===== src/rtl/qpsk_bit_splitter.sv =====
// Pairs a serial bit stream into QPSK symbols (even bit -> I, odd bit -> Q) and
// holds each symbol for SYM_LEN clocks, with gapless back-to-back symbols.
module qpsk_bit_splitter #(
  parameter int SYM_LEN    = 52,
  parameter int PAIR_DEPTH = 2
) (
  input  logic clk,
  input  logic reset,
  input  logic bit_in,
  input  logic bit_valid,
  output logic bit_ready,
  output logic i_bit,
  output logic q_bit,
  output logic sym_active,
  output logic sym_start,
  output logic underrun
);

  localparam int CNT_W  = (SYM_LEN > 1) ? $clog2(SYM_LEN) : 1;
  localparam int PTR_W  = (PAIR_DEPTH > 1) ? $clog2(PAIR_DEPTH) : 1;
  localparam int FCNT_W = $clog2(PAIR_DEPTH + 1);
  localparam logic [CNT_W-1:0]  LAST_CNT = CNT_W'(SYM_LEN - 1);
  localparam logic [FCNT_W-1:0] FULL_CNT = FCNT_W'(PAIR_DEPTH);

  typedef enum logic {IDLE, RUN} state_t;

  state_t            state_reg, state_next;
  logic [CNT_W-1:0]  cnt_reg, cnt_next;
  logic              half_reg, half_i_reg;
  logic [1:0]        fifo_mem [PAIR_DEPTH];
  logic [PTR_W-1:0]  wr_ptr_reg, rd_ptr_reg;
  logic [FCNT_W-1:0] count_reg;
  logic              i_reg, q_reg, start_reg, under_reg;
  logic              fifo_empty, fifo_full, accept, push, pop, underrun_next;
  logic [1:0]        head;

  assign fifo_empty = (count_reg == '0);
  assign fifo_full  = (count_reg == FULL_CNT);
  // Only the pair-completing bit needs FIFO space, so a half bit is always taken.
  assign bit_ready  = !(fifo_full && half_reg);
  assign accept     = bit_valid && bit_ready;
  assign push       = accept && half_reg;
  assign head       = fifo_mem[rd_ptr_reg];

  assign i_bit      = i_reg;
  assign q_bit      = q_reg;
  assign sym_active = (state_reg == RUN);
  assign sym_start  = start_reg;
  assign underrun   = under_reg;

  always_comb begin
    state_next    = state_reg;
    cnt_next      = cnt_reg;
    pop           = 1'b0;
    underrun_next = 1'b0;
    case (state_reg)
      IDLE: begin
        if (!fifo_empty) begin
          pop        = 1'b1;
          cnt_next   = '0;
          state_next = RUN;
        end
      end
      RUN: begin
        if (cnt_reg == LAST_CNT) begin
          cnt_next = '0;
          if (!fifo_empty) begin
            pop = 1'b1;
          end else begin
            state_next    = IDLE;
            underrun_next = 1'b1;
          end
        end else begin
          cnt_next = cnt_reg + 1'b1;
        end
      end
      default: state_next = IDLE;
    endcase
  end

  always_ff @(posedge clk) begin
    if (push) begin
      fifo_mem[wr_ptr_reg] <= {half_i_reg, bit_in};
    end
  end

  always_ff @(posedge clk or negedge reset) begin
    if (!reset) begin
      state_reg  <= IDLE;
      cnt_reg    <= '0;
      half_reg   <= 1'b0;
      half_i_reg <= 1'b0;
      wr_ptr_reg <= '0;
      rd_ptr_reg <= '0;
      count_reg  <= '0;
      i_reg      <= 1'b0;
      q_reg      <= 1'b0;
      start_reg  <= 1'b0;
      under_reg  <= 1'b0;
    end else begin
      state_reg <= state_next;
      cnt_reg   <= cnt_next;
      start_reg <= pop;
      under_reg <= underrun_next;
      if (accept) begin
        half_reg <= !half_reg;
        if (!half_reg) begin
          half_i_reg <= bit_in;
        end
      end
      if (push) begin
        wr_ptr_reg <= wr_ptr_reg + 1'b1;
      end
      if (pop) begin
        rd_ptr_reg <= rd_ptr_reg + 1'b1;
        i_reg      <= head[1];
        q_reg      <= head[0];
      end
      case ({push, pop})
        2'b10:   count_reg <= count_reg + 1'b1;
        2'b01:   count_reg <= count_reg - 1'b1;
        default: count_reg <= count_reg;
      endcase
    end
  end

endmodule


===== config.mk =====
export PLATFORM = ihp-sg13g2
export DESIGN_NAME = qpsk_bit_splitter
export DESIGN_NICKNAME = d
export VERILOG_FILES = /design/src/rtl/qpsk_bit_splitter.sv
export SDC_FILE = /design/constraint.sdc
export NUM_CORES = 1
export LEC_CHECK = 0
export BUFFER_PORTS_ARGS = -buffer_cell sg13g2_buf_2
export CORE_UTILIZATION = 40
export CTS_BUF_LIST = sg13g2_buf_8 sg13g2_buf_16
export DETAILED_ROUTE_END_ITERATION = 8
export GPL_ROUTABILITY_DRIVEN = 0
export PLACE_DENSITY = 0.66
export SLEW_MARGIN = 20
export SYNTH_ARGS = -nofsm -noshare
export SYNTH_HDL_FRONTEND = slang
export SYNTH_SLANG_ARGS = --single-unit

===== constraint.sdc =====
create_clock -name clk -period 0.93 [get_ports clk]
set_input_delay 0.186 -clock clk [delete_from_list [all_inputs] [get_ports clk]]
set_output_delay 0.186 -clock clk [all_outputs]
set_load 0.01 [all_outputs]

# Yosys cells after proc, flatten, opt, wreduce, memory -nomap -nowiden

Memories as Yosys holds them, arrays and structs flattened. A register that Yosys moved wholly into a read port is not among the register bits.
Index checks and enable logic that the tools add are counted.

Register bits: 15
RAM bits: 4
Input bits: 4
Output and inout bits: 6
Word-level logic and storage cells: 45
Memories: 1

$add $sub $neg: 5
Equal/unequal tests: 5
Muxes and demuxes: 14
Bitwise logic cells: 2
Reductions and logical operators: 9

Memory list:

| memory   | depth | width | read ports | clocked after Yosys merged registers in | write ports | RTL line | text |
|---|---|---|---|---|---|---|---|
| fifo_mem | 2     | 2     | 1          | 1                                       | 1           | 30       | `logic [1:0] fifo_mem [PAIR_DEPTH];` |

Operators with widths:

| cell                                                | count |
|---|---|
| two-way mux 6 bit                                   | 2 |
| one-hot mux 6 bit (2 select lines)                  | 1 |
| two-way mux 1 bit                                   | 8 |
| adder 6 x 1 -> 6 bit, second input constant         | 1 |
| equality test 6 bit, second input constant          | 1 |
| equality test 2 bit, second input constant          | 2 |
| one-hot mux 1 bit (2 select lines)                  | 2 |
| one-hot mux 2 bit (2 select lines)                  | 1 |
| logical AND 1 bit                                   | 3 |
| zero test 1 bit                                     | 3 |
| adder 1 bit, second input constant                  | 2 |
| adder 2 x 1 -> 2 bit, second input constant         | 1 |
| equality test 2 x 1 -> 1 bit, second input constant | 1 |
| zero test 2 bit                                     | 1 |
| != test 2 bit, second input constant                | 1 |
| inverter 1 bit                                      | 2 |
| AND reduction 2 bit                                 | 1 |
| nonzero test 2 bit                                  | 1 |
| subtractor 2 x 1 -> 2 bit, second input constant    | 1 |

# Longest topological paths before layout

Gate-level depths: netlist of the first run.

Word-level depth: 7
Depth in mapped cells: 5

# Worst setup path after synthesis of the first run

Ideal clock, no wire load.

Kind: register to register
Start point: register cnt_reg[0]
End point: register count_reg[0]
Setup time: 0.127 ns
Arrival: 0.802 ns
Required time: 0.803 ns
Setup slack: 0.000 ns
Cell stages (with the launch flop): 6
Path buffers: 1
Cell sequence: dfrbpq_1 nand3b_1 o21ai_1 buf_4 mux2_2 o21ai_1

Word-level cells in the longest chain between the ends: 5
Elaborated cells on any way between the ends: 7
Those cells by class: eq/ne: 3; mux: 3; reduce/logical: 1

RTL lines:

| element                                                                  | RTL line | text |
|---|---|---|
| start, declared                                                          | 28       | `logic [CNT_W-1:0] cnt_reg, cnt_next;` |
| start signal, assigned                                                   | 102      | `cnt_reg <= cnt_next;` |
| equality test 6 bit *                                                    | 65       | `if (cnt_reg == LAST_CNT) begin` |
| two-way mux 1 bit *                                                      | 65       |  |
| one-hot mux 1 bit (2 select lines) *                                     | 56       | `case (state_reg)` |
| equality test 2 x 1 -> 1 bit or equality test 2 bit (tied branches)      | 119      | `case ({push, pop})` |
| one-hot mux 2 bit (2 select lines) or nonzero test 2 bit (tied branches) | -        |  |
| end signal, assigned                                                     | 120      | `2'b10: count_reg <= count_reg + 1'b1;` |
| end signal, assigned                                                     | 121      | `2'b01: count_reg <= count_reg - 1'b1;` |
| end signal, assigned                                                     | 122      | `default: count_reg <= count_reg;` |
| end, declared                                                            | 32       | `logic [FCNT_W-1:0] count_reg;` |

Every way passes the cells marked *; elsewhere a longest branch is shown, timed or not.
A chain may end at the register's enable or synchronous reset.

# Worst setup path in the final report of the first run

Start point: register cnt_reg[0]
End point: register i_reg (netlist: i_bit) (read register of fifo_mem)

Word-level cells in the longest chain between the ends: 3

RTL lines:

| element                            | RTL line | text |
|---|---|---|
| equality test 6 bit                | 65       |  |
| two-way mux 1 bit                  | 65       |  |
| one-hot mux 1 bit (2 select lines) | 56       |  |
| end, declared                      | 33       | `logic i_reg, q_reg, start_reg, under_reg;` |

No other way between the ends.

==> flow_summary_export.csv, run 1 <==
group,metric,value,unit
floorplanning,die_y,101,um
yosys,seq_area_frac_synth,0.593,
timing,rsz0062_at_grt,"true",
worst_hold_path,hold_path_depth,3,
yosys,syn_inst,87,
yosys,yosysTopAreaCell,"dfrbpq_1",
floorplanning,core,4190,um2
routing,final_antenna_net_count,0,
worst_setup_path,worstSetupStartpointType,"register",
clocking,clock_latency,140,ps
routing,post_drt_via_cell_ratio,5.53,
run_status,status,"finished with violations",
yosys,avgSynthCellArea,19.9,um2
pwr,swShare,0.223,
pwr,ir_drop,14.1,mV
timing,setup_slack,-38.3,ps
worst_setup_path,worstPathMaxFanout,7,
yosys,yosys_warnings,1,
timing,fin_crit,968,ps
final_layout,drive_gt1_frac,0.188,
clocking,clockBufferDepth,2,
routing,wl_per_cell,19.5,um
place,pre_cts_ws,-37.9,ps
timing,hold-worst-slack,237,ps
timing,fmax,1030,MHz
yosys,synth_top_area_share,0.593,
worst_setup_path,timing.rr.start,"cnt_reg[0]",
routing,vias,708,
timing,maxSlewViolCount,0,
clocking,cts_hold_buf,0,
final_layout,area_delta_synth_final,24.1,%
worst_setup_path,reg2reg_slack,-40,ps
yosys,synth_area_leaders,"dfrbpq_1 (59%), mux2_1 (9.4%), o21ai_1 (4.7%), nand2_1 (4.6%), a21oi_1 (3.1%)",
global_routing,first_global_vias,704,
yosys,syn_area,1730,um2
worst_setup_path,required,950,ps
timing,hold_viol,0,
worst_hold_path,min-delay-start,"bit_valid",
pwr,pwr-share-clk,0.185,
routing,drtPass1Iterations,4,
routing,drc,0,
final_layout,final_util,0.513,
clocking,clkTransAtPathRegs,30,ps
pwr,combPwrFrac,0.261,
global_routing,track_usage,0.0393,
pwr,power_density,1590,nW/um2
routing,finalWirelength,2500,um
worst_hold_path,min_path_type,"in2reg",
floorplanning,start_util,0.413,
pwr,p_int,2660,uW
flow_run,maxCapViolations,0,
yosys,muxShareOfSynthArea,0.106,
floorplanning,ioPinCount,10,
clocking,cts.sinks,21,
worst_setup_path,r2r_end,"i_bit",
global_routing,grt_start_max_net_pins,9,
timing,tightest_slew,230,ps
floorplanning,dieArea,10200,um2
yosys,synth-compound-area-share,0.0931,
worst_setup_path,worst_r2r_path_depth,5,
place,io_buffers,9,
clocking,htreeDepth,2,
routing,drtIter0Drc,60,
timing,max_slew_margin,0.908,
yosys,synthSimpleGateAreaFrac,0.162,
timing,finalSetupViolations,5,
place,hpwlAfterDp,1910,um
worst_setup_path,critPathArrivalTime,990,ps
worst_hold_path,hold_end,"half_reg",
final_layout,layout_common_cells,"dfrbpq_1 (20), buf_1 (19), nand2_1 (11), buf_2 (11)",
floorplanning,die_w,101,um
pwr,p_sw,764,uW
clocking,root_buffer,"buf_8",
worst_setup_path,setup.worst_path.class,"reg2reg",
run_status,violations,"setup timing",
pwr,pwr-share-seq,0.554,
floorplanning,row_count,17,
worst_setup_path,cp-end-kind,"register",
yosys,synth-xor-area-share,0.0251,
final_layout,largest_reg_flops,6,
timing,clock_skew,3.10,ps
yosys,ys_seq_elements,21,
yosys,synth_comb_area_leader,"simple AND/OR/NAND/NOR gates",
floorplanning,n_tap_cell,0,
final_layout,diodes,0,
global_routing,overflow,0,
global_routing,antenna_found_initial,0,
pwr,leakage,0.139,uW
yosys,ys_dominant_reg_cell,"dfrbpq_1",
final_layout,final_common_cell,"dfrbpq_1",
final_layout,final_nets,131,
timing,period_share,1.04,
clocking,cts_tree,"done",
clocking,cts_made_buffers,5,
timing,drv_fanout,0,
global_routing,grt_pass1_wl,4230,um
yosys,synth.distinct_cells,23,
## synthesized netlist by cell type, types with 2 or more instances
cell type	number
a21oi_1	6
nor2b_1	3
dfrbpq_1	21
xnor2_1	2
mux2_1	9
o21ai_1	9
nand2_1	11
nand3b_1	2
nand2b_1	2
a21o_1	2
nand3_1	2
nor3_1	3
nor2_1	5
## layout make-up
cell class	count	area (um2)
Fill cell	244	2040
Sequential cell	21	1030
Multi-Input combinational cell	62	677
Timing Repair Buffer	32	276
Clock buffer	5	118
Tie cell	4	29.0
Clock inverter	3	16.3
Inverter	1	5.44
## metal layers
layer | GRT usage | vias to the layer above | wire, um
Metal5 | 0 | - | 0
Metal4 | 0 | 0 | 107
Metal3 | 0.0524 | 21 | 969
Metal2 | 0.114 | 296 | 1420
Metal1 | - | 391 | -
## logic make-up (layout without fill, tap and decap cells)
family                 Yosys count  in the layout
AO/OA/AOI/OAI                   17             17
XOR/XNOR                         3              3
buffers and inverters            3             41
flip-flops                      21             21
multiplexers                    10             10
other                            1              4
AND/OR/NAND/NOR                 32             32
## worst max-delay path, stage by stage, from the launching register on
cell	delay, ps
dfrbpq_1	200
nand3b_1	120
o21ai_1	150
buf_4	150
nand2b_2	80
mux2_1	140
## worst max path at each step
stage	endpoint	cells past startpoint	start
finish	i_bit	5	cnt_reg[0]
global route	count_reg[0]	5	cnt_reg[3]
CTS	i_bit	5	cnt_reg[3]
detailed placement	i_bit	5	cnt_reg[3]
global placement	count_reg[0]	5	cnt_reg[3]
floorplan	count_reg[0]	5	cnt_reg[0]
## power by group through the flow
stage	clock network, uW	logic (uW)	registers [uW]
finish	634	894	1900
global route	686	1000	1930
CTS	649	848	1900
detailed placement	0	826	1910
global placement	0	799	1890
floorplan	0	524	1920
## timing repair
action / in CTS / in global routing
hold endpoints to repair: 0 / 0
pin swaps: 1 / 5
endpoints found under the setup margin: 4 / 10
gates resized for setup: 0 / 6
setup buffers: 6 / 1
## stage by stage
step | TNS [ps] | power [uW] | instances | cell area, um2
2_1_floorplan | 0 | 2440 | 90 | 1760
3_5_place_dp | -107 | 2730 | 115 | 1950
4_1_cts | -83.9 | 3390 | 129 | 2130
6_report | -151 | 3430 | 128 | 2150
5_1_grt | -592 | 3620 | 128 | 2150
3_3_place_gp | -19.9 | 2690 | 115 | 1950
(Power assumes the default switching activity.)
==> run 2: changes to the inputs <==
- CTS_BUF_LIST: sg13g2_buf_8 sg13g2_buf_16 -> not set
==> run 2 against run 1 <==
Against the previous run: the run still ends with setup timing unresolved; flip-flop and latch count did not move; final cell count increased by 3.1%; combinational power shrank 0.4%; largest cell class unchanged; largest power group unchanged.
==> flow_summary_export.csv, run 2 (synthesized netlist as in run 1, its figures left out) <==
group,metric,value,unit
run_status,status,"finished with violations",
run_status,violations,"setup timing",
place,hpwlAfterDp,1910,um
global_routing,antenna_found_initial,0,
timing,rsz0062_at_grt,"true",
timing,tightest_slew,138,ps
floorplanning,start_util,0.413,
pwr,leakage,0.140,uW
flow_run,maxCapViolations,0,
worst_setup_path,setup.worst_path.class,"reg2reg",
timing,finalSetupViolations,6,
floorplanning,row_count,17,
final_layout,final_util,0.501,
routing,post_drt_via_cell_ratio,5.39,
floorplanning,die_w,101,um
timing,setup_slack,-37.4,ps
worst_setup_path,reg2reg_slack,-40,ps
worst_setup_path,cp_slowest_stage_delay,200,ps
final_layout,final_common_cell,"buf_1",
global_routing,overflow,0,
clocking,cts_hold_buf,0,
routing,drtIter0Drc,50,
timing,tns,-144,ps
routing,vias,711,
final_layout,layout_common_cells,"buf_1 (25), dfrbpq_1 (19), buf_2 (15)",
worst_setup_path,worst_r2r_path_depth,5,
pwr,power_density,1470,nW/um2
clocking,htreeDepth,2,
timing,hold_viol,0,
final_layout,largest_reg_flops,6,
worst_hold_path,min-delay-start,"bit_valid",
worst_setup_path,timing.rr.start,"cnt_reg[4]",
worst_hold_path,hold_end,"half_reg",
timing,clock_skew,11.1,ps
timing,drv_fanout,0,
worst_hold_path,min_path_type,"in2reg",
clocking,clockBufferDepth,2,
final_layout,diodes,0,
worst_setup_path,worstSetupStartpointType,"register",
pwr,finalPower,3090,uW
floorplanning,dieArea,10200,um2
worst_setup_path,crit_path_cell_trace,"nand3b_1 -> o21ai_1 -> buf_4 -> nand2b_2 -> mux2_1",
worst_setup_path,path_delay_family,"flip-flops",
worst_setup_path,required,1010,ps
routing,final_antenna_net_count,0,
clocking,root_buffer,"buf_2",
timing,maxSlewViolCount,0,
pwr,ir_drop,9.12,mV
floorplanning,n_tap_cell,0,
timing,max_slew_margin,0.945,
global_routing,first_global_vias,703,
global_routing,grt_pass1_wl,4190,um
timing,fmax,1030,MHz
global_routing,grt_start_max_net_pins,9,
routing,drtPass1Iterations,4,
floorplanning,core,4190,um2
clocking,cts_made_buffers,5,
final_layout,drive_gt1_frac,0.189,
clocking,clkTransAtPathRegs,70,ps
clocking,cts.sinks,21,
final_layout,final_nets,135,
worst_setup_path,critPathBufInv,1,
worst_setup_path,critPathArrivalTime,1050,ps
floorplanning,ioPinCount,10,
worst_setup_path,r2r_end,"i_bit",
place,io_buffers,9,
routing,drc,0,
timing,period_share,1.04,
worst_setup_path,worstPathMaxFanout,7,
worst_setup_path,cp-end-kind,"register",
final_layout,area_delta_synth_final,21.2,%
floorplanning,die_y,101,um
worst_setup_path,slowest_stage,"dfrbpq_1",
worst_hold_path,hold_path_depth,3,
timing,fin_crit,967,ps
clocking,cts_tree,"done",
routing,finalWirelength,2520,um
routing,wl_per_cell,19.1,um
clocking,clock_latency,200,ps
global_routing,track_usage,0.0377,
-- run 2: per-stage QoR --
stage	cell area [um2]	instances	hold slack (ps)	worst slack (ps)
2_1_floorplan	1760	90	267	0.432
4_1_cts	2080	131	174	-36.3
3_3_place_gp	1950	115	283	-6.73
6_report	2100	132	176	-37.4
3_5_place_dp	1950	115	292	-37.9
5_1_grt	2100	132	177	-121
-- run 2: area by class of cell --
cell class                 instances  area [um2]
clock buffer                       5        45.4
sequential                        21        1030
timing repair buffer              36         287
clock inverter                     3        16.3
tie                                4        29.0
multi-input combinational         62         688
fill                             245        2090
inverter                           1        5.44
-- run 2: worst max-delay path by stage --
stage / startpoint / endpoint / slack, ps / depth (start not counted)
floorplan: cnt_reg[0] / count_reg[0] / 0.4 / 5
global placement: cnt_reg[3] / count_reg[0] / -7 / 5
detailed placement: cnt_reg[3] / i_bit / -40 / 5
CTS: cnt_reg[3] / i_bit / -40 / 5
global route: cnt_reg[4] / i_bit / -120 / 5
finish: cnt_reg[4] / i_bit / -40 / 5
-- run 2: power breakdown --
group	switching, uW	internal [uW]
logic	392	499
clock network	189	117
registers	156	1740
total	738	2350
-- run 2: repair_timing --
item | CTS | global route
pin swaps | 2 | 3
hold endpoints to repair | 0 | 0
resized for setup | 1 | 5
endpoints found under the setup margin | 5 | 11
setup buffers | 8 | 3
-- run 2: per-layer routing --
layer,wire (um),up-vias,GRT usage
Metal5,0,-,0
Metal2,1480,302,0.107
Metal3,988,10,0.0521
Metal4,47,0,0
Metal1,-,399,-
-- run 2: worst register-to-register path, stage by stage, from the launching register on --
cell and delay, ps:
dfrbpq_1 200, nand3b_1 120, o21ai_1 150, buf_4 150, nand2b_2 80, mux2_1 140
==> run 3: changes to the inputs <==
- PLACE_DENSITY: 0.66 -> not set
==> run 3 against run 2 <==
Against the previous run: the run still ends with setup timing unresolved; final cell count is the same; clock skew down 1.5 ps; setup slack worse by 8.6 ps; flip-flop and latch count unchanged; hold slack lost 8.6 ps; clock-buffer cell count stayed put; first-iteration DRC count shrank 60%; largest power group unchanged.
==> flow_summary_export.csv, run 3 (synthesized netlist as in run 1, its figures left out) <==
group,metric,value,unit
floorplanning,die_y,101,um
final_layout,final_common_cell,"buf_1",
timing,fmax,1020,MHz
global_routing,overflow,0,
flow_run,maxCapViolations,0,
timing,drv_fanout,0,
run_status,status,"finished with violations",
timing,fin_crit,976,ps
routing,drtPass1Iterations,4,
timing,max_slew_margin,0.925,
routing,finalWirelength,2630,um
timing,period_share,1.05,
final_layout,largest_reg_flops,6,
worst_setup_path,worstSetupStartpointType,"register",
routing,final_antenna_net_count,0,
floorplanning,ioPinCount,10,
final_layout,diodes,0,
place,io_buffers,9,
clocking,clkTransAtPathRegs,60,ps
timing,setup_slack,-46.0,ps
floorplanning,start_util,0.413,
global_routing,grt_pass1_wl,4310,um
pwr,leakage,0.138,uW
worst_setup_path,worstPathMaxFanout,7,
pwr,power_density,1470,nW/um2
worst_hold_path,min_path_type,"in2async",
final_layout,area_delta_synth_final,21.3,%
pwr,ir_drop,8.67,mV
place,pre_cts_ws,-8.36,ps
timing,rsz0062_at_grt,"true",
routing,drtIter0Drc,20,
timing,tns,-183,ps
clocking,cts_made_buffers,5,
routing,wl_per_cell,19.9,um
run_status,violations,"setup timing",
floorplanning,core,4190,um2
routing,drc,0,
global_routing,antenna_found_initial,0,
clocking,cts.sinks,21,
floorplanning,row_count,17,
timing,hold_viol,0,
routing,post_drt_via_cell_ratio,5.34,
place,hpwlAfterDp,1980,um
global_routing,first_global_vias,729,
floorplanning,die_w,101,um
worst_setup_path,critPathArrivalTime,1050,ps
timing,tightest_slew,188,ps
clocking,cts_tree,"done",
global_routing,grt_start_max_net_pins,9,
timing,clock_skew,9.59,ps
worst_setup_path,setup.worst_path.class,"reg2reg",
timing,maxSlewViolCount,0,
final_layout,layout_common_cells,"buf_1 (22), buf_2 (19), dfrbpq_1 (18)",
floorplanning,n_tap_cell,0,
clocking,clockBufferDepth,2,
final_layout,final_nets,135,
clocking,cts_hold_buf,0,
worst_setup_path,required,1000,ps
place,placed_area,1970,um2
routing,vias,705,
global_routing,track_usage,0.0384,
clocking,root_buffer,"buf_2",
timing,finalSetupViolations,6,
clocking,clock_latency,190,ps
worst_setup_path,cp-end-kind,"register",
final_layout,drive_gt1_frac,0.220,
clocking,htreeDepth,2,
floorplanning,dieArea,10200,um2
final_layout,final_cell_area,2100,um2
timing,hold-worst-slack,168,ps
==> run 3: worst paths after layout <==
kind,start,slack [ps],cells past startpoint,endpoint
min in group clk,bit_valid,170,3,half_reg
min reg2reg,wr_ptr_reg,300,1,wr_ptr_reg
max in group asynchronous,reset,570,2,sym_active
max reg2reg,cnt_reg[3],-50,5,q_bit
min,reset,170,1,cnt_reg[0]
max,cnt_reg[3],-50,5,q_bit
==> run 3: metrics by stage <==
stage	util	cells	power (uW)
2_1_floorplan	-	90	2440
3_3_place_gp	0.468	117	2700
3_5_place_dp	0.468	117	2740
4_1_cts	0.491	129	3060
5_1_grt	0.502	132	3270
6_report	0.502	132	3090
==> run 3: critical path, stage by stage (launching register included) <==
cell and delay (ps):
dfrbpq_1 190, nand3b_1 130, o21ai_1 140, buf_2 150
nand2b_2 100, mux2_1 150
==> run 3: metal layers <==
layer,vias up,routed length (um),share of wire,global-route usage
Metal2,299,1570,0.60,0.107
Metal5,-,0,0,0
Metal1,398,-,-,-
Metal4,0,15,0.0057,0
Metal3,8,1040,0.40,0.0542
==> run 3: what timing repair did <==
item / in CTS / in global routing
hold endpoints to repair: 0 / 0
setup endpoints to repair: 5 / 11
gates resized for setup: 2 / 7
pin swaps: 0 / 5
setup buffers: 4 / 4
==> run 3: layout make-up <==
type                       instances  area [um2]
fill                             251        2090
clock buffer                       5        45.4
clock inverter                     3        16.3
timing repair buffer              36         287
multi-input combinational         62         688
sequential                        21        1030
tie                                4        29.0
inverter                           1        5.44
==> run 3: report_power, final <==
part / internal (uW) / switching [uW]
logic: 497 / 400
clock network: 117 / 189
registers: 1740 / 146
